===== src/rtl/mon_dram_arbiter_if.sv =====
// rtl/mon_dram_arbiter_if.sv - data-RAM controller port shared by the monitor and the CPU
interface mon_dram_arbiter_if;
   logic         mem_req;
   logic         mem_we;
   logic [27:0]  mem_adr;
   logic [127:0] mem_wdata;
   logic [15:0]  mem_mask;
   logic         mem_ack;
   logic         mem_rvalid;
   logic [127:0] mem_rdata;

   // arbiter side
   modport master (
      output mem_req, mem_we, mem_adr, mem_wdata, mem_mask,
      input  mem_ack, mem_rvalid, mem_rdata
   );

   // RAM controller side
   modport slave (
      input  mem_req, mem_we, mem_adr, mem_wdata, mem_mask,
      output mem_ack, mem_rvalid, mem_rdata
   );
endinterface


===== src/rtl/mon_dram_arbiter.sv =====
// rtl/mon_dram_arbiter.sv - shares the 128-bit data-RAM port between the UART monitor and the CPU
module mon_dram_arbiter #(
   parameter int MWQ_DEPTH  = 4,
   parameter int STARVE_LIM = 8
) (
   input  logic                clk,
   input  logic                rst,
   input  logic                mon_wen,
   input  logic [27:0]         mon_wadr,
   input  logic [127:0]        mon_wdata,
   input  logic [15:0]         mon_mask,
   input  logic                mon_rstart,
   input  logic [27:0]         mon_radr,
   output logic                mon_rvalid,
   output logic [127:0]        mon_rdata,
   output logic                mon_busy,
   output logic                mon_wovf,
   input  logic                cpu_req,
   input  logic                cpu_we,
   input  logic [27:0]         cpu_adr,
   input  logic [127:0]        cpu_wdata,
   input  logic [15:0]         cpu_mask,
   output logic                cpu_gnt,
   output logic                cpu_rvalid,
   output logic [127:0]        cpu_rdata,
   mon_dram_arbiter_if.master  mem
);

   localparam int PW = (MWQ_DEPTH > 1) ? $clog2(MWQ_DEPTH) : 1;
   localparam int CW = PW + 1;
   localparam int SW = $clog2(STARVE_LIM + 1);
   localparam logic [CW-1:0] FULL_CNT   = CW'(MWQ_DEPTH);
   localparam logic [SW-1:0] STARVE_MAX = SW'(STARVE_LIM);

   typedef enum logic [1:0] {S_IDLE, S_REQ, S_RWAIT} state_t;
   typedef enum logic [1:0] {OWN_NONE, OWN_MW, OWN_MR, OWN_CPU} owner_t;

   state_t state_q, state_d;
   owner_t owner_q, win;

   // monitor write FIFO
   logic [27:0]   q_adr  [MWQ_DEPTH];
   logic [127:0]  q_data [MWQ_DEPTH];
   logic [15:0]   q_mask [MWQ_DEPTH];
   logic [PW-1:0] wr_ptr, rd_ptr;
   logic [CW-1:0] q_cnt;
   logic          fifo_empty, fifo_full, push, pop, drop;

   // monitor read request
   logic          rd_pend;
   logic [27:0]   rd_adr_q;
   logic          rd_take, rd_elig;

   // starvation guard
   logic [SW-1:0] starve_cnt;
   logic          cpu_force;

   // registered request towards the RAM controller
   logic          req_we_q;
   logic [27:0]   req_adr_q;
   logic [127:0]  req_wdata_q;
   logic [15:0]   req_mask_q;

   logic          win_we;
   logic [27:0]   win_adr;
   logic [127:0]  win_wdata;
   logic [15:0]   win_mask;

   assign fifo_empty = (q_cnt == '0);
   assign fifo_full  = (q_cnt == FULL_CNT);
   // an entry leaves the FIFO only once the controller has taken it
   assign pop        = (state_q == S_REQ) && (owner_q == OWN_MW) && mem.mem_ack;
   // a full FIFO still accepts a push when it is popping in the same cycle
   assign push       = mon_wen && (!fifo_full || pop);
   assign drop       = mon_wen && fifo_full && !pop;

   // rd_pend stays set until the data returns, so it also covers an in-flight read
   assign rd_take    = mon_rstart && !rd_pend;
   // reads wait behind every buffered or arriving monitor write
   assign rd_elig    = (rd_pend || rd_take) && fifo_empty && !mon_wen;
   assign cpu_force  = cpu_req && (starve_cnt == STARVE_MAX);

   // FIFO storage write
   always_ff @(posedge clk) begin
      if (push) begin
         q_adr[wr_ptr]  <= mon_wadr;
         q_data[wr_ptr] <= mon_wdata;
         q_mask[wr_ptr] <= mon_mask;
      end
   end

   // FIFO pointers, fill count and sticky overflow flag
   always_ff @(posedge clk) begin
      if (rst) begin
         wr_ptr   <= '0;
         rd_ptr   <= '0;
         q_cnt    <= '0;
         mon_wovf <= 1'b0;
      end else begin
         if (push) wr_ptr <= wr_ptr + 1'b1;
         if (pop)  rd_ptr <= rd_ptr + 1'b1;
         case ({push, pop})
            2'b10:   q_cnt <= q_cnt + 1'b1;
            2'b01:   q_cnt <= q_cnt - 1'b1;
            default: q_cnt <= q_cnt;
         endcase
         if (drop) mon_wovf <= 1'b1;
      end
   end

   // pending monitor read: latched on start, released when its data returns
   always_ff @(posedge clk) begin
      if (rst) begin
         rd_pend  <= 1'b0;
         rd_adr_q <= '0;
      end else if (rd_take) begin
         rd_pend  <= 1'b1;
         rd_adr_q <= mon_radr;
      end else if (state_q == S_RWAIT && mem.mem_rvalid && owner_q == OWN_MR) begin
         rd_pend  <= 1'b0;
      end
   end

   // arbitration and next state
   always_comb begin
      state_d = state_q;
      win     = OWN_NONE;
      case (state_q)
         S_IDLE: begin
            if (cpu_force)        win = OWN_CPU;
            else if (!fifo_empty) win = OWN_MW;
            else if (rd_elig)     win = OWN_MR;
            else if (cpu_req)     win = OWN_CPU;
            if (win != OWN_NONE) state_d = S_REQ;
         end
         S_REQ: begin
            if (mem.mem_ack) state_d = req_we_q ? S_IDLE : S_RWAIT;
         end
         S_RWAIT: begin
            if (mem.mem_rvalid) state_d = S_IDLE;
         end
         default: state_d = S_IDLE;
      endcase
   end

   // request fields of the arbitration winner
   always_comb begin
      win_we    = 1'b0;
      win_adr   = '0;
      win_wdata = '0;
      win_mask  = '0;
      case (win)
         OWN_MW: begin
            win_we    = 1'b1;
            win_adr   = q_adr[rd_ptr];
            win_wdata = q_data[rd_ptr];
            win_mask  = q_mask[rd_ptr];
         end
         OWN_MR: begin
            win_adr   = rd_pend ? rd_adr_q : mon_radr;
         end
         OWN_CPU: begin
            win_we    = cpu_we;
            win_adr   = cpu_adr;
            win_wdata = cpu_wdata;
            win_mask  = cpu_mask;
         end
         default: ;
      endcase
   end

   // state register; owner and request fields frozen at grant until completion
   always_ff @(posedge clk) begin
      if (rst) begin
         state_q     <= S_IDLE;
         owner_q     <= OWN_NONE;
         req_we_q    <= 1'b0;
         req_adr_q   <= '0;
         req_wdata_q <= '0;
         req_mask_q  <= '0;
      end else begin
         state_q <= state_d;
         if (win != OWN_NONE) begin
            owner_q     <= win;
            req_we_q    <= win_we;
            req_adr_q   <= win_adr;
            req_wdata_q <= win_wdata;
            req_mask_q  <= win_mask;
         end
      end
   end

   // count monitor grants that pass over a waiting CPU request
   always_ff @(posedge clk) begin
      if (rst || !cpu_req || win == OWN_CPU) begin
         starve_cnt <= '0;
      end else if ((win == OWN_MW || win == OWN_MR) && starve_cnt != STARVE_MAX) begin
         starve_cnt <= starve_cnt + 1'b1;
      end
   end

   // route returning read data to its owner, one cycle after mem_rvalid
   always_ff @(posedge clk) begin
      if (rst) begin
         mon_rvalid <= 1'b0;
         cpu_rvalid <= 1'b0;
         mon_rdata  <= '0;
         cpu_rdata  <= '0;
      end else begin
         mon_rvalid <= 1'b0;
         cpu_rvalid <= 1'b0;
         if (state_q == S_RWAIT && mem.mem_rvalid) begin
            if (owner_q == OWN_MR) begin
               mon_rvalid <= 1'b1;
               mon_rdata  <= mem.mem_rdata;
            end
            if (owner_q == OWN_CPU) begin
               cpu_rvalid <= 1'b1;
               cpu_rdata  <= mem.mem_rdata;
            end
         end
      end
   end

   assign mem.mem_req   = (state_q == S_REQ);
   assign mem.mem_we    = (state_q == S_REQ) && req_we_q;
   assign mem.mem_adr   = req_adr_q;
   assign mem.mem_wdata = req_wdata_q;
   assign mem.mem_mask  = req_mask_q;

   assign cpu_gnt  = (state_q == S_REQ) && (owner_q == OWN_CPU) && mem.mem_ack;
   assign mon_busy = !fifo_empty || rd_pend ||
                     ((owner_q == OWN_MW || owner_q == OWN_MR) && state_q != S_IDLE);

endmodule


===== src/flat_wrapper.sv =====
// flat-port wrapper written by rule: the top's interface ports become plain ports
module mon_dram_arbiter_flat 
#(
   parameter int MWQ_DEPTH  = 4,
   parameter int STARVE_LIM = 8
)
  (clk, rst, mon_wen, mon_wadr, mon_wdata, mon_mask, mon_rstart, mon_radr, mon_rvalid, mon_rdata, mon_busy, mon_wovf, cpu_req, cpu_we, cpu_adr, cpu_wdata, cpu_mask, cpu_gnt, cpu_rvalid, cpu_rdata, mem_mem_req, mem_mem_we, mem_mem_adr, mem_mem_wdata, mem_mem_mask, mem_mem_ack, mem_mem_rvalid, mem_mem_rdata);
  mon_dram_arbiter_if mem_i ();
  input  logic clk;
  input  logic rst;
  input  logic mon_wen;
  input  logic [27:0] mon_wadr;
  input  logic [127:0] mon_wdata;
  input  logic [15:0] mon_mask;
  input  logic mon_rstart;
  input  logic [27:0] mon_radr;
  output logic mon_rvalid;
  output logic [127:0] mon_rdata;
  output logic mon_busy;
  output logic mon_wovf;
  input  logic cpu_req;
  input  logic cpu_we;
  input  logic [27:0] cpu_adr;
  input  logic [127:0] cpu_wdata;
  input  logic [15:0] cpu_mask;
  output logic cpu_gnt;
  output logic cpu_rvalid;
  output logic [127:0] cpu_rdata;
  output wire logic [$bits(mem_i.mem_req)-1:0] mem_mem_req;
  output wire logic [$bits(mem_i.mem_we)-1:0] mem_mem_we;
  output wire logic [$bits(mem_i.mem_adr)-1:0] mem_mem_adr;
  output wire logic [$bits(mem_i.mem_wdata)-1:0] mem_mem_wdata;
  output wire logic [$bits(mem_i.mem_mask)-1:0] mem_mem_mask;
  input wire logic [$bits(mem_i.mem_ack)-1:0] mem_mem_ack;
  input wire logic [$bits(mem_i.mem_rvalid)-1:0] mem_mem_rvalid;
  input wire logic [$bits(mem_i.mem_rdata)-1:0] mem_mem_rdata;
  assign mem_mem_req = mem_i.mem_req;
  assign mem_mem_we = mem_i.mem_we;
  assign mem_mem_adr = mem_i.mem_adr;
  assign mem_mem_wdata = mem_i.mem_wdata;
  assign mem_mem_mask = mem_i.mem_mask;
  assign mem_i.mem_ack = mem_mem_ack;
  assign mem_i.mem_rvalid = mem_mem_rvalid;
  assign mem_i.mem_rdata = mem_mem_rdata;
  mon_dram_arbiter #(.MWQ_DEPTH(MWQ_DEPTH), .STARVE_LIM(STARVE_LIM)) u_core (.clk(clk), .rst(rst), .mon_wen(mon_wen), .mon_wadr(mon_wadr), .mon_wdata(mon_wdata), .mon_mask(mon_mask), .mon_rstart(mon_rstart), .mon_radr(mon_radr), .mon_rvalid(mon_rvalid), .mon_rdata(mon_rdata), .mon_busy(mon_busy), .mon_wovf(mon_wovf), .cpu_req(cpu_req), .cpu_we(cpu_we), .cpu_adr(cpu_adr), .cpu_wdata(cpu_wdata), .cpu_mask(cpu_mask), .cpu_gnt(cpu_gnt), .cpu_rvalid(cpu_rvalid), .cpu_rdata(cpu_rdata), .mem(mem_i));
endmodule

===== config.mk =====
export PLATFORM = asap7
export DESIGN_NAME = mon_dram_arbiter_flat
export DESIGN_NICKNAME = d
export VERILOG_FILES = /design/src/rtl/mon_dram_arbiter_if.sv /design/src/rtl/mon_dram_arbiter.sv /design/src/flat_wrapper.sv
export SDC_FILE = /design/constraint.sdc
export NUM_CORES = 1
export LEC_CHECK = 0
export BUFFER_PORTS_ARGS = -buffer_cell BUFx4_ASAP7_75t_R
export CELL_PAD_IN_SITES_DETAIL_PLACEMENT = 1
export CELL_PAD_IN_SITES_GLOBAL_PLACEMENT = 1
export CORE_MARGIN = 1
export CORE_UTILIZATION = 45
export CORNER = BC
export DETAILED_ROUTE_END_ITERATION = 12
export GPL_TIMING_DRIVEN = 0
export PLACE_DENSITY = 0.85
export SYNTH_ARGS = -nofsm -noshare
export SYNTH_HDL_FRONTEND = slang
export SYNTH_SLANG_ARGS = --single-unit

===== constraint.sdc =====
# times in ps, capacitances in fF
create_clock -name clk -period 275 [get_ports clk]
set_clock_uncertainty 20 [all_clocks]
set_input_delay 41.25 -clock clk [delete_from_list [all_inputs] [get_ports clk]]
set_output_delay 41.25 -clock clk [all_outputs]
set_load 3 [all_outputs]

==> results of run 1 <==
==> registers in the layout, summed over array words and instances, names as in the netlist, 2 cells and up, named ones only <==
register / count
u_core.q_adr: 112
u_core.wr_ptr: 2
u_core.mem.mem_adr: 28
u_core.q_cnt: 3
u_core.mon_rdata: 128
u_core.cpu_rdata: 128
u_core.rd_ptr: 2
u_core.mem.mem_mask: 16
u_core.mem.mem_wdata: 128
u_core.q_data: 512
u_core.starve_cnt: 4
u_core.state_q: 2
u_core.q_mask: 64
u_core.rd_adr_q: 28
u_core.owner_q: 2
==> worst max-delay path, cell delays in order, from the launching register on <==
cell	delay [ps]
DFFHQNx1	49
INVx1	14
OR5x1	43
AND3x1	31
BUFx3	31
BUFx2	33
AO32x1	31
OA211x2	25
==> report_power, final <==
group | total [mW] | switching [mW] | internal [mW]
logic | 6.75 | 3.23 | 3.52
clock network | 5.39 | 2.55 | 2.84
registers | 9.69 | 1.00 | 8.69
total | 21.8 | 6.78 | 15.1
==> metal layers <==
layer	up-vias	share of wire, %
M1	26985	-
M2	43904	28
M3	8912	50
M4	1491	15
M5	22	6.2
M6	6	0.052
M7	-	0.024
==> stage by stage <==
| step | std cells | hold WS [ps] | util [%] | setup slack, ps | power, mW |
|---|---|---|---|---|---|
| 2_1_floorplan | 6040 | 15.3 | - | 38.0 | 14.0 |
| 3_3_place_gp | 7361 | 16.4 | 51.8 | -27.6 | 15.3 |
| 3_5_place_dp | 7361 | 16.8 | 51.8 | -27.0 | 15.4 |
| 4_1_cts | 8977 | -49.3 | 60.0 | -25.9 | 21.0 |
| 5_1_grt | 9739 | -2.29 | 63.4 | -23.8 | 22.1 |
| 6_report | 9739 | 0.187 | 63.4 | -21.8 | 21.8 |
==> cell usage in the layout (no fill, tap or decap), types with 5 or more instances in the layout <==
cell type	count
AO21x2	109
NAND2x1	645
OR3x1	22
BUFx6f	34
BUFx16f	58
BUFx24	8
DFFHQNx1	1162
INVx1	791
OA21x2	179
BUFx8	9
AO32x1	168
BUFx12	10
OA211x2	561
AND3x1	338
AND2x2	11
BUFx4	944
BUFx4f	23
AO21x1	885
BUFx12f	23
BUFx3	131
NOR2x1	122
AOI21x1	436
XNOR2x2	5
AO22x1	8
BUFx2	2620
INVx3	9
==> cells in the mapped netlist, types with 3 or more instances <==
cell type	instances
BUFx4f	3
BUFx8	4
OAI21x1	3
BUFx6f	22
OA211x2	561
INVx1	794
AO21x1	885
BUFx4	9
OR2x2	4
AOI21x1	436
AND2x2	13
OA21x2	179
AND3x1	339
NAND2x1	645
NOR2x1	122
BUFx3	102
BUFx5	4
OR3x1	22
AOI211x1	3
XNOR2x2	5
AO21x2	109
AO22x1	8
DFFHQNx1	1166
BUFx12f	17
AND2x4	3
BUFx2	403
AND4x1	4
AO32x1	168
==> path summary, 6_finish.rpt <==
check | from | to | slack, ps | depth (start not counted)
setup reg to reg | u_core.starve_cnt[1] | u_core.mem.mem_wdata[71] | -22 | 7
setup / recovery | u_core.starve_cnt[1] | u_core.mem.mem_wdata[71] | -22 | 7
hold reg to reg | u_core.mon_wovf | u_core.mon_wovf | 22 | 1
hold / removal | cpu_wdata[36] | u_core.mem.mem_wdata[36] | 0.2 | 6
==> logic make-up after synthesis <==
| logic type | Yosys count |
|---|---|
| AND/OR/NAND/NOR | 1155 |
| XOR/XNOR | 6 |
| buffers and inverters | 1359 |
| AO/OA/AOI/OAI | 2354 |
| flip-flops | 1166 |
==> final cells by class <==
type	instances	area, um2
clock inverter	18	2.14
multi-input combinational	3515	348
clock buffer	97	27.0
inverter	795	34.9
fill	13122	621
sequential	1166	340
tap	381	11.1
timing repair buffer	3209	263
buffer	558	49.4
==> repair_timing <==
item | in CTS | in global routing
gates resized for setup | 41 | 49
pin swaps | 1 | 6
setup endpoints to repair | 152 | 428
hold endpoints to repair | 1161 | 301
hold buffers | 1497 | 741
gates cloned | 0 | 4
setup buffers | 5 | 22
==> summary.txt, run 1 <==
Clock network
  – TritonCTS Buffers: 61
  – Clock Latency Late Sink: 95 ps
  – H-tree Lvls: 2
  – CTS tree: built
  – Root Buffer: BUFx8
  – CTS Sinks: 1166
  – Clock transition at path regs: 28 ps
  – Clock buffer depth: 3

Worst setup path
  – Crit path max fanout: 10
  – Worst path arrival time: ~360 ps
  – Required @ worst endpoint: between 300 and 400 ps
  – Kind of critical path: reg -> reg
  – CP Launch Type: flip-flop
  – Worst Setup End Kind: flip-flop

Run status
  – Violated checks: negative setup slack
  – Status: complete, but fails checks

Floorplan
  – Die area: around 1900 um2
  – Row cnt: between 150 and 200
  – Initial core utilization: a little under half
  – Die X: roughly 43 um
  – # IOs: 943
  – Core footprint: 1700 um2
  – Die height: about 43 um

Logic synthesis
  – Simple-Gate Fraction of Synth Area: 13.2%
  – Synth Register Bits: 1166
  – Yosys warns: 1
  – Xor/xnor share of the synthesized area: 0.125%
  – Syn_nets: 6548
  – Sequential area share after synthesis: 44.1%
  – Synth Flop Type: DFFHQNx1
  – Post-synth top area share: approximately 44%
  – Synth Cell Area: slightly below 800 um2
  – Compound-cell area share of the yosys netlist: approximately a third
  – Synth area leaders: DFFHQNx1, AO21x1, OA211x2, NAND2x1, AOI21x1
  – Yosys cell types: 34
  – Area leader, netlist: DFFHQNx1
  – Syn_area_per_cell: 0.128 um2
  – Main combinational cell family by area after synthesis: compound AO/OA/AOI/OAI gates
  – Async S/R FF share, synth: 0%
  – Adder-Cell Fraction of Synth Area: 0%
  – Syn Inst Count: 6040

Route
  – WL M3: approximately 19000 um
  – Post-Route WL: 38100 um
  – DR DRC count: 0
  – Initial drt markers: 1925
  – M4 wire length: about 6000 um
  – DR vias/cell: between 8 and 9
  – First drt pass iteration count: 6
  – Post-route ant nets: 0
  – DR vias: 81320
  – Post-DR wirelength/cell: 3.92 um
  – M2 Wirelength: 10700 um

STA
  – # setup viols final: between 200 and 250
  – Tightest Pin Transition: 96.3 ps
  – Fin crit share: 108%
  – Fmax: 3.37 GHz
  – Max_slew headroom: a little over two thirds
  – Final min period: 297 ps
  – Worst Slack Setup Final: -21.8 ps
  – Final setup TNS: -802 ps
  – Max-slew violation count: 0
  – RSZ-0062 raised after global routing: true
  – Final hold viol count: 0

Placement
  – Placed Area: 878 um2
  – DP Wirelength: 21400 um
  – Gpl congestion: 0.615
  – Port Buffers: 940

GRT
  – Gr busiest metal: M3
  – Largest net degree at the start of global routing: 26
  – Total track usage: 19.7%
  – M2 usage: 40.4%
  – First-pass GRT wire length: ~45000 um
  – Vias in the first global route: 67089
  – M3 Use GR: 41.4%
  – Total grt overflow: 0
  – GRT M4 Usage: 8.84%

Power and ir drop
  – Power Dens Cells: 20300 nW/um2
  – Max VDD drop: 10900 uV
  – Pleak: approximately 680 nW

Finish
  – Diodes inserted: 0
  – Fraction of layout cells with a size suffix above 1: about half
  – Design Area, Final: around 1100 um2
  – Nets@finish: 9814
  – Area growth from synthesis to layout: 39.5%

Run
  – Max_cap viols: 0

Hold path
  – Tightest Hold Check Type: in -> reg
No activity file was read; power rests on OpenSTA's default activity.
==> run 2: changes to the inputs <==
==> constraint.sdc (replaced) <==
# times in ps, capacitances in fF
create_clock -name clk -period 290 [get_ports clk]
set_clock_uncertainty 20 [all_clocks]
set_input_delay 43.5 -clock clk [delete_from_list [all_inputs] [get_ports clk]]
set_output_delay 43.5 -clock clk [all_outputs]
set_load 3 [all_outputs]
==> summary.txt, run 2 (synthesis results as in run 1) <==
STA
  – Max_slew headroom: 69.3% (-0.63 points)
  – Final min period: 301 ps (+4.23 ps)
  – Tightest Pin Transition: 98.3 ps (+2.00 ps)
  – # setup viols final: 32 (-87%)
  – Final hold viol count: 0 (unchanged)
  – Fmax: 3.32 GHz (-1.4%)
  – Worst Slack Setup Final: -11.0 ps (+10.8 ps)
  – RSZ-0062 raised after global routing: true
  – Max-slew violation count: 0 (unchanged)
  – Fin Hold WS: 2.99 ps (+2.80 ps)
  – Fin crit share: 104% (-4.1 points)

Floorplan
  – Row cnt: 152 (unchanged)
  – Die X: 43.4 um (unchanged)
  – Die height: 43.4 um (unchanged)
  – Die area: 1880 um2 (unchanged)
  – Core footprint: 1700 um2 (unchanged)
  – # IOs: 943 (unchanged)
  – Initial core utilization: 45.5% (unchanged)

Finish
  – Commonest non-fill, non-tap cells in the layout: BUFx2, DFFHQNx1, BUFx4
  – Fraction of layout cells with a size suffix above 1: 51.3% (+0.32 points)
  – Max reg flops: 512 (unchanged)
  – Nets@finish: 9874 (+0.61%)
  – Commonest non-fill, non-tap cell in the layout: BUFx2
  – FILL cells: 13165 (+0.33%)
  – Diodes inserted: 0 (unchanged)
  – Top reg by flops: u_core.q_data
  – Area growth from synthesis to layout: 39.8%
  – Final Instance Count excl. Fillers: 9799 (+0.62%)

Placement
  – Port Buffers: 940 (unchanged)
  – DP Wirelength: 21400 um (unchanged)
  – Placed insts: 7361 (unchanged)
  – Gpl congestion: 0.615 (unchanged)

Route
  – DR vias: 81769 (+0.55%)
  – Post-DR wirelength/cell: 3.90 um (-0.43%)
  – Post-Route WL: 38200 um (+0.19%)
  – DR DRC count: 0 (unchanged)
  – DR vias/cell: 8.34 (about the same)
  – Initial drt markers: 1980 (+2.9%)
  – First drt pass iteration count: 6 (unchanged)
  – Post-route ant nets: 0 (unchanged)

Worst setup path
  – Worst Setup End Kind: flip-flop
  – Crit path max fanout: 10 (unchanged)
  – Worst path arrival time: 357 ps (-5 ps)
  – Kind of critical path: reg -> reg
  – Required @ worst endpoint: 346 ps (+6 ps)
  – CP Launch Type: flip-flop
  – Worst Reg-to-Reg Cells: 7 (unchanged)

Run status
  – Status: complete, but fails checks
  – Violated checks: negative setup slack

Power and ir drop
  – Power Dens Cells: 19300 nW/um2 (-5.0%)
  – Max VDD drop: 10600 uV (-3.0%)
  – Pleak: 678 nW (+0.27%)

Clock network
  – H-tree Lvls: 2 (unchanged)
  – CTS Sinks: 1166 (unchanged)
  – Clock Latency Late Sink: 92 ps (-3 ps)
  – Root Buffer: BUFx8
  – TritonCTS Buffers: 61 (unchanged)
  – Clock buffer depth: 3 (unchanged)
  – Clock transition at path regs: 33 ps (+5 ps)
  – CTS tree: built

Hold path
  – Tightest Hold Check Type: in -> reg
  – Worst hold path depth: 6 (unchanged)

GRT
  – Vias in the first global route: 67180 (+0.14%)
  – M2 usage: 40.6% (+0.23 points)
  – First-pass GRT wire length: 45300 um (+0.31%)
  – Largest net degree at the start of global routing: 26 (unchanged)
  – Total track usage: 19.8% (+0.092 points)
  – M3 Use GR: 41.7% (+0.32 points)
  – GRT M4 Usage: 8.95% (+0.11 points)
  – Total grt overflow: 0 (unchanged)
  – Gr busiest metal: M3

Run
  – Max_cap viols: 0 (unchanged)
==> run 2: cell types whose count changed in the layout (fill, tap and decap cells not counted), sizes merged <==
| cell | change |
|---|---|
| BUF | +60 |
==> run 2: report_power, final <==
group / internal, mW / switching (mW) / total [mW] / leakage (nW)
clock: 2.69 / 2.41 / 5.11 / 28.1
sequential: 8.24 / 0.950 / 9.19 / 186
combinational: 3.41 / 3.07 / 6.49 / 464
total: 14.3 / 6.43 / 20.8 / 678
==> run 2: path summary, 6_finish.rpt <==
kind | from | endpoint | slack [ps]
setup / recovery | u_core.rd_pend | u_core.mem.mem_wdata[26] | -11
hold / removal | cpu_wdata[60] | u_core.mem.mem_wdata[60] | 3
setup reg to reg | u_core.rd_pend | u_core.mem.mem_wdata[26] | -11
hold reg to reg | u_core.mon_wovf | u_core.mon_wovf | 18
==> run 2: cell type report <==
cell class / instances / area [um2] / area share (%)
flip-flops and latches: 1166 / 340 / 31.6
well taps: 381 / 11.1 / 1.03
clock buffers: 97 / 27.0 / 2.50
multi-input cells: 3515 / 348 / 32.3
repair buffers: 3268 / 266 / 24.7
inverters: 795 / 34.8 / 3.24
clock inverters: 18 / 2.14 / 0.199
plain buffers: 559 / 48.4 / 4.50
==> run 2: metal layers <==
layer,part of all wire [%],wire (um)
M2,28,10800
M3,50,19000
M4,15,5920
M5,6.4,2430
M6,0.063,24
M7,0.050,19
==> run 2: timing repair <==
action                                 in CTS  in global routing
resized for setup                          24                 11
setup buffers                               6                  1
hold buffers                             1497                824
endpoints found under the hold margin    1161                401
setup endpoints to repair                   2                 70
pin swaps                                   1                  0
==> run 2: stage by stage <==
stage | instance area (um2) | util (%) | power [mW] | setup slack [ps] | TNS, ps
6_report | 1080 | 63.5 | 20.8 | -11.0 | -86.3
3_3_place_gp | 878 | 51.8 | 14.5 | -14.9 | -250
2_1_floorplan | 771 | - | 13.2 | 53.0 | 0
4_1_cts | 1020 | 60.0 | 19.9 | -1.30 | -1.30
5_1_grt | 1080 | 63.5 | 21.1 | -11.2 | -95.2
3_5_place_dp | 878 | 51.8 | 14.6 | -14.2 | -314
==> run 2: critical path, stage by stage, from the launching register on <==
cell      delay, ps
DFFHQNx1         37
BUFx2            24
AO21x1           34
AO31x2           25
BUFx2            39
BUFx2            43
NAND2x1          20
OA211x2          24
==> run 3: changes to the inputs <==
--- a/config.mk
+++ b/config.mk
@@ -6,14 +6,15 @@
 export NUM_CORES = 1
 export LEC_CHECK = 0
 export BUFFER_PORTS_ARGS = -buffer_cell BUFx4_ASAP7_75t_R
+export CAP_MARGIN = 25
 export CELL_PAD_IN_SITES_DETAIL_PLACEMENT = 1
 export CELL_PAD_IN_SITES_GLOBAL_PLACEMENT = 1
 export CORE_MARGIN = 1
-export CORE_UTILIZATION = 45
+export CORE_UTILIZATION = 49
 export CORNER = BC
 export DETAILED_ROUTE_END_ITERATION = 12
 export GPL_TIMING_DRIVEN = 0
-export PLACE_DENSITY = 0.85
+export PLACE_DENSITY_LB_ADDON = 0.1
 export SYNTH_ARGS = -nofsm -noshare
 export SYNTH_HDL_FRONTEND = slang
 export SYNTH_SLANG_ARGS = --single-unit
==> constraint.sdc (replaced) <==
# times in ps, capacitances in fF
create_clock -name clk -period 380 [get_ports clk]
set_clock_uncertainty 20 [all_clocks]
set_input_delay 57 -clock clk [delete_from_list [all_inputs] [get_ports clk]]
set_output_delay 57 -clock clk [all_outputs]
set_load 3 [all_outputs]
==> summary.txt, run 3 (synthesis results as in run 1) <==
Placement
  – Gpl congestion: 0.637 (+3.5%)
  – Port Buffers: 940 (unchanged)
  – Dpl ws: 50.3 ps (+64.5 ps)
  – DP Wirelength: 20800 um (-2.8%)
  – Placed Area: 877 um2 (about the same)
  – Placed insts: 7346 (-0.20%)

STA
  – Fmax: 2.85 GHz
  – Fin Hold WS: 1.32 ps (-1.67 ps)
  – Final hold viol count: 0 (unchanged)
  – Max-slew violation count: 0 (unchanged)
  – Final min period: 350 ps
  – Fin crit share: 92.2%
  – Tightest Pin Transition: 123 ps (+24.4 ps)
  – RSZ-0062 raised after global routing: false
  – Final setup TNS: 0 ps (+86.3 ps)
  – # setup viols final: 0 (-100%)
  – Max_slew headroom: 61.7% (-7.6 points)
  – Worst Slack Setup Final: 29.6 ps (+40.6 ps)

Worst setup path
  – RR Endpoint: u_core.mem.mem_wdata[24]
  – Crit-path max cell delay: 40 ps (-4 ps)
  – Required @ worst endpoint: 303 ps (-43 ps)
  – Worst Reg-to-Reg Cells: 8 (+1)
  – Kind of critical path: reg -> out
  – Worst Setup End Kind: output pin
  – R2R Setup Slk: 54 ps (+65 ps)
  – CP Launch Type: flip-flop
  – Crit path max fanout: 28 (+18)
  – Worst path arrival time: 273 ps (-83 ps)
  – CP max-delay cell: BUFx3
  – Worst R2R Start: u_core.state_q[1]
  – CP Cell Sequence: BUFx2 -> AND2x2 -> BUFx3 -> OA211x2 -> INVx1 -> BUFx4

GRT
  – M3 Use GR: 43.6% (+1.9 points)
  – GRT M4 Usage: 8.87% (-0.081 points)
  – Vias in the first global route: 67214 (+0.051%)
  – Total track usage: 20.8% (+0.98 points)
  – M2 usage: 43.8% (+3.2 points)
  – Largest net degree at the start of global routing: 29 (+12%)
  – First-pass GRT wire length: 44100 um (-2.6%)
  – Total grt overflow: 0 (unchanged)
  – Gr busiest metal: M2

Route
  – Post-route ant nets: 0 (unchanged)
  – Initial drt markers: 1749 (-12%)
  – DR vias: 76403 (-6.6%)
  – Post-DR wirelength/cell: 3.66 um (-6.2%)
  – Post-Route WL: 33800 um (-12%)
  – DR vias/cell: 8.28 (-0.76%)
  – First drt pass iteration count: 6 (unchanged)
  – DR DRC count: 0 (unchanged)

Finish
  – Commonest non-fill, non-tap cells in the layout: BUFx2, DFFHQNx1, BUFx4
  – Final Instance Count excl. Fillers: 9226 (-5.8%)
  – Area growth from synthesis to layout: 34.3%
  – Fraction of layout cells with a size suffix above 1: 48.1% (-3.2 points)
  – Nets@finish: 9316 (-5.7%)
  – Max reg flops: 512 (unchanged)
  – Commonest non-fill, non-tap cell in the layout: BUFx2
  – Top reg by flops: u_core.q_data
  – Util after Layout: 66.4% (+2.8 points)
  – Diodes inserted: 0 (unchanged)
  – Design Area, Final: 1040 um2 (-3.9%)

Power and ir drop
  – Final Power: 15.6 mW (-25%)
  – Max VDD drop: 7770 uV (-27%)
  – Power Dens Cells: 15100 nW/um2 (-22%)
  – Pleak: 653 nW (-3.7%)

Clock network
  – Root Buffer: BUFx8
  – CTS tree: built
  – Clock Latency Late Sink: 92 ps (about the same)
  – CTS Sinks: 1166 (unchanged)
  – Clock buffer depth: 3 (unchanged)
  – H-tree Lvls: 2 (unchanged)
  – Total setup buffers inserted after CTS: 0 (-6)
  – Clock transition at path regs: 21 ps (-12 ps)
  – TritonCTS Buffers: 60 (-1.6%)

Hold path
  – Hold Crit Start: cpu_adr[24]
  – Tightest Hold Check Type: in -> reg
  – Hold endpoint: u_core.mem.mem_adr[24]
  – Worst hold path depth: 4 (-2)

Floorplan
  – Core footprint: 1560 um2 (-8.0%)
  – Die X: 41.7 um (-4.0%)
  – Die height: 41.7 um (-4.0%)
  – Die area: 1740 um2 (-7.8%)
  – # IOs: 943 (unchanged)
  – Initial core utilization: 49.4% (+3.9 points)
  – Row cnt: 146 (-3.9%)

Run status
  – Status: finished clean

Run
  – Max_cap viols: 0 (unchanged)
## run 3: cell types whose count changed in the layout (fill, tap and decap cells not counted), moves of 3 or more
cell	change
BUFx4f	-3
DFFHQNx1	+5
INVx6	-3
BUFx2	-549
INVx3	-3
BUFx3	-4
INVx1	+3
BUFx12	+8
DFFHQNx2	-5
## run 3: layout make-up
type | instances | area, um2
Inverter | 795 | 34.8
Buffer | 562 | 48.3
Sequential cell | 1166 | 340
Clock buffer | 102 | 28.0
Multi-Input combinational cell | 3515 | 347
Timing Repair Buffer | 2708 | 225
Tap cell | 366 | 10.7
Clock inverter | 12 | 1.30
Fill cell | 12415 | 525
## run 3: worst max-delay path, delay by kind of cell (launching register included)
kind | cells | cell delay, ps
AOI/OAI and AO/OA | 1 | 35
buffers and inverters | 4 | 88
DFF | 1 | 36
and+or+nand+nor | 1 | 18
## run 3: metal layers
metal  vias to the layer above  wire length, um
M2                       41820            10300
M4                        1043             5210
M1                       25989                -
M3                        7537            16800
M5                          14             1390
M6                           0                5
M7                           -                0
## run 3: worst max path at each step
stage / slack (ps) / from / cells after the start / to
2_1_floorplan: 130 / u_core.state_q[1] / 7 / mon_busy
3_3_place_gp: 50 / u_core.state_q[1] / 8 / mon_busy
3_5_place_dp: 50 / u_core.state_q[1] / 8 / mon_busy
4_1_cts: 26 / u_core.state_q[1] / 6 / mon_busy
5_1_grt: 19 / u_core.rd_pend / 6 / mon_busy
6_report: 30 / u_core.state_q[1] / 6 / mon_busy
## run 3: where the power goes
group | switching, mW | internal, mW
registers | 0.684 | 6.29
logic | 2.21 | 2.52
clock network | 1.79 | 2.12
total | 4.68 | 10.9
## run 3: timing repair
action / 4_1_cts / 5_1_grt
hold endpoints to repair: 1159 / 131
endpoints found under the setup margin: 1 / 0
hold buffers: 1493 / 275
resized for setup: 1 / 0
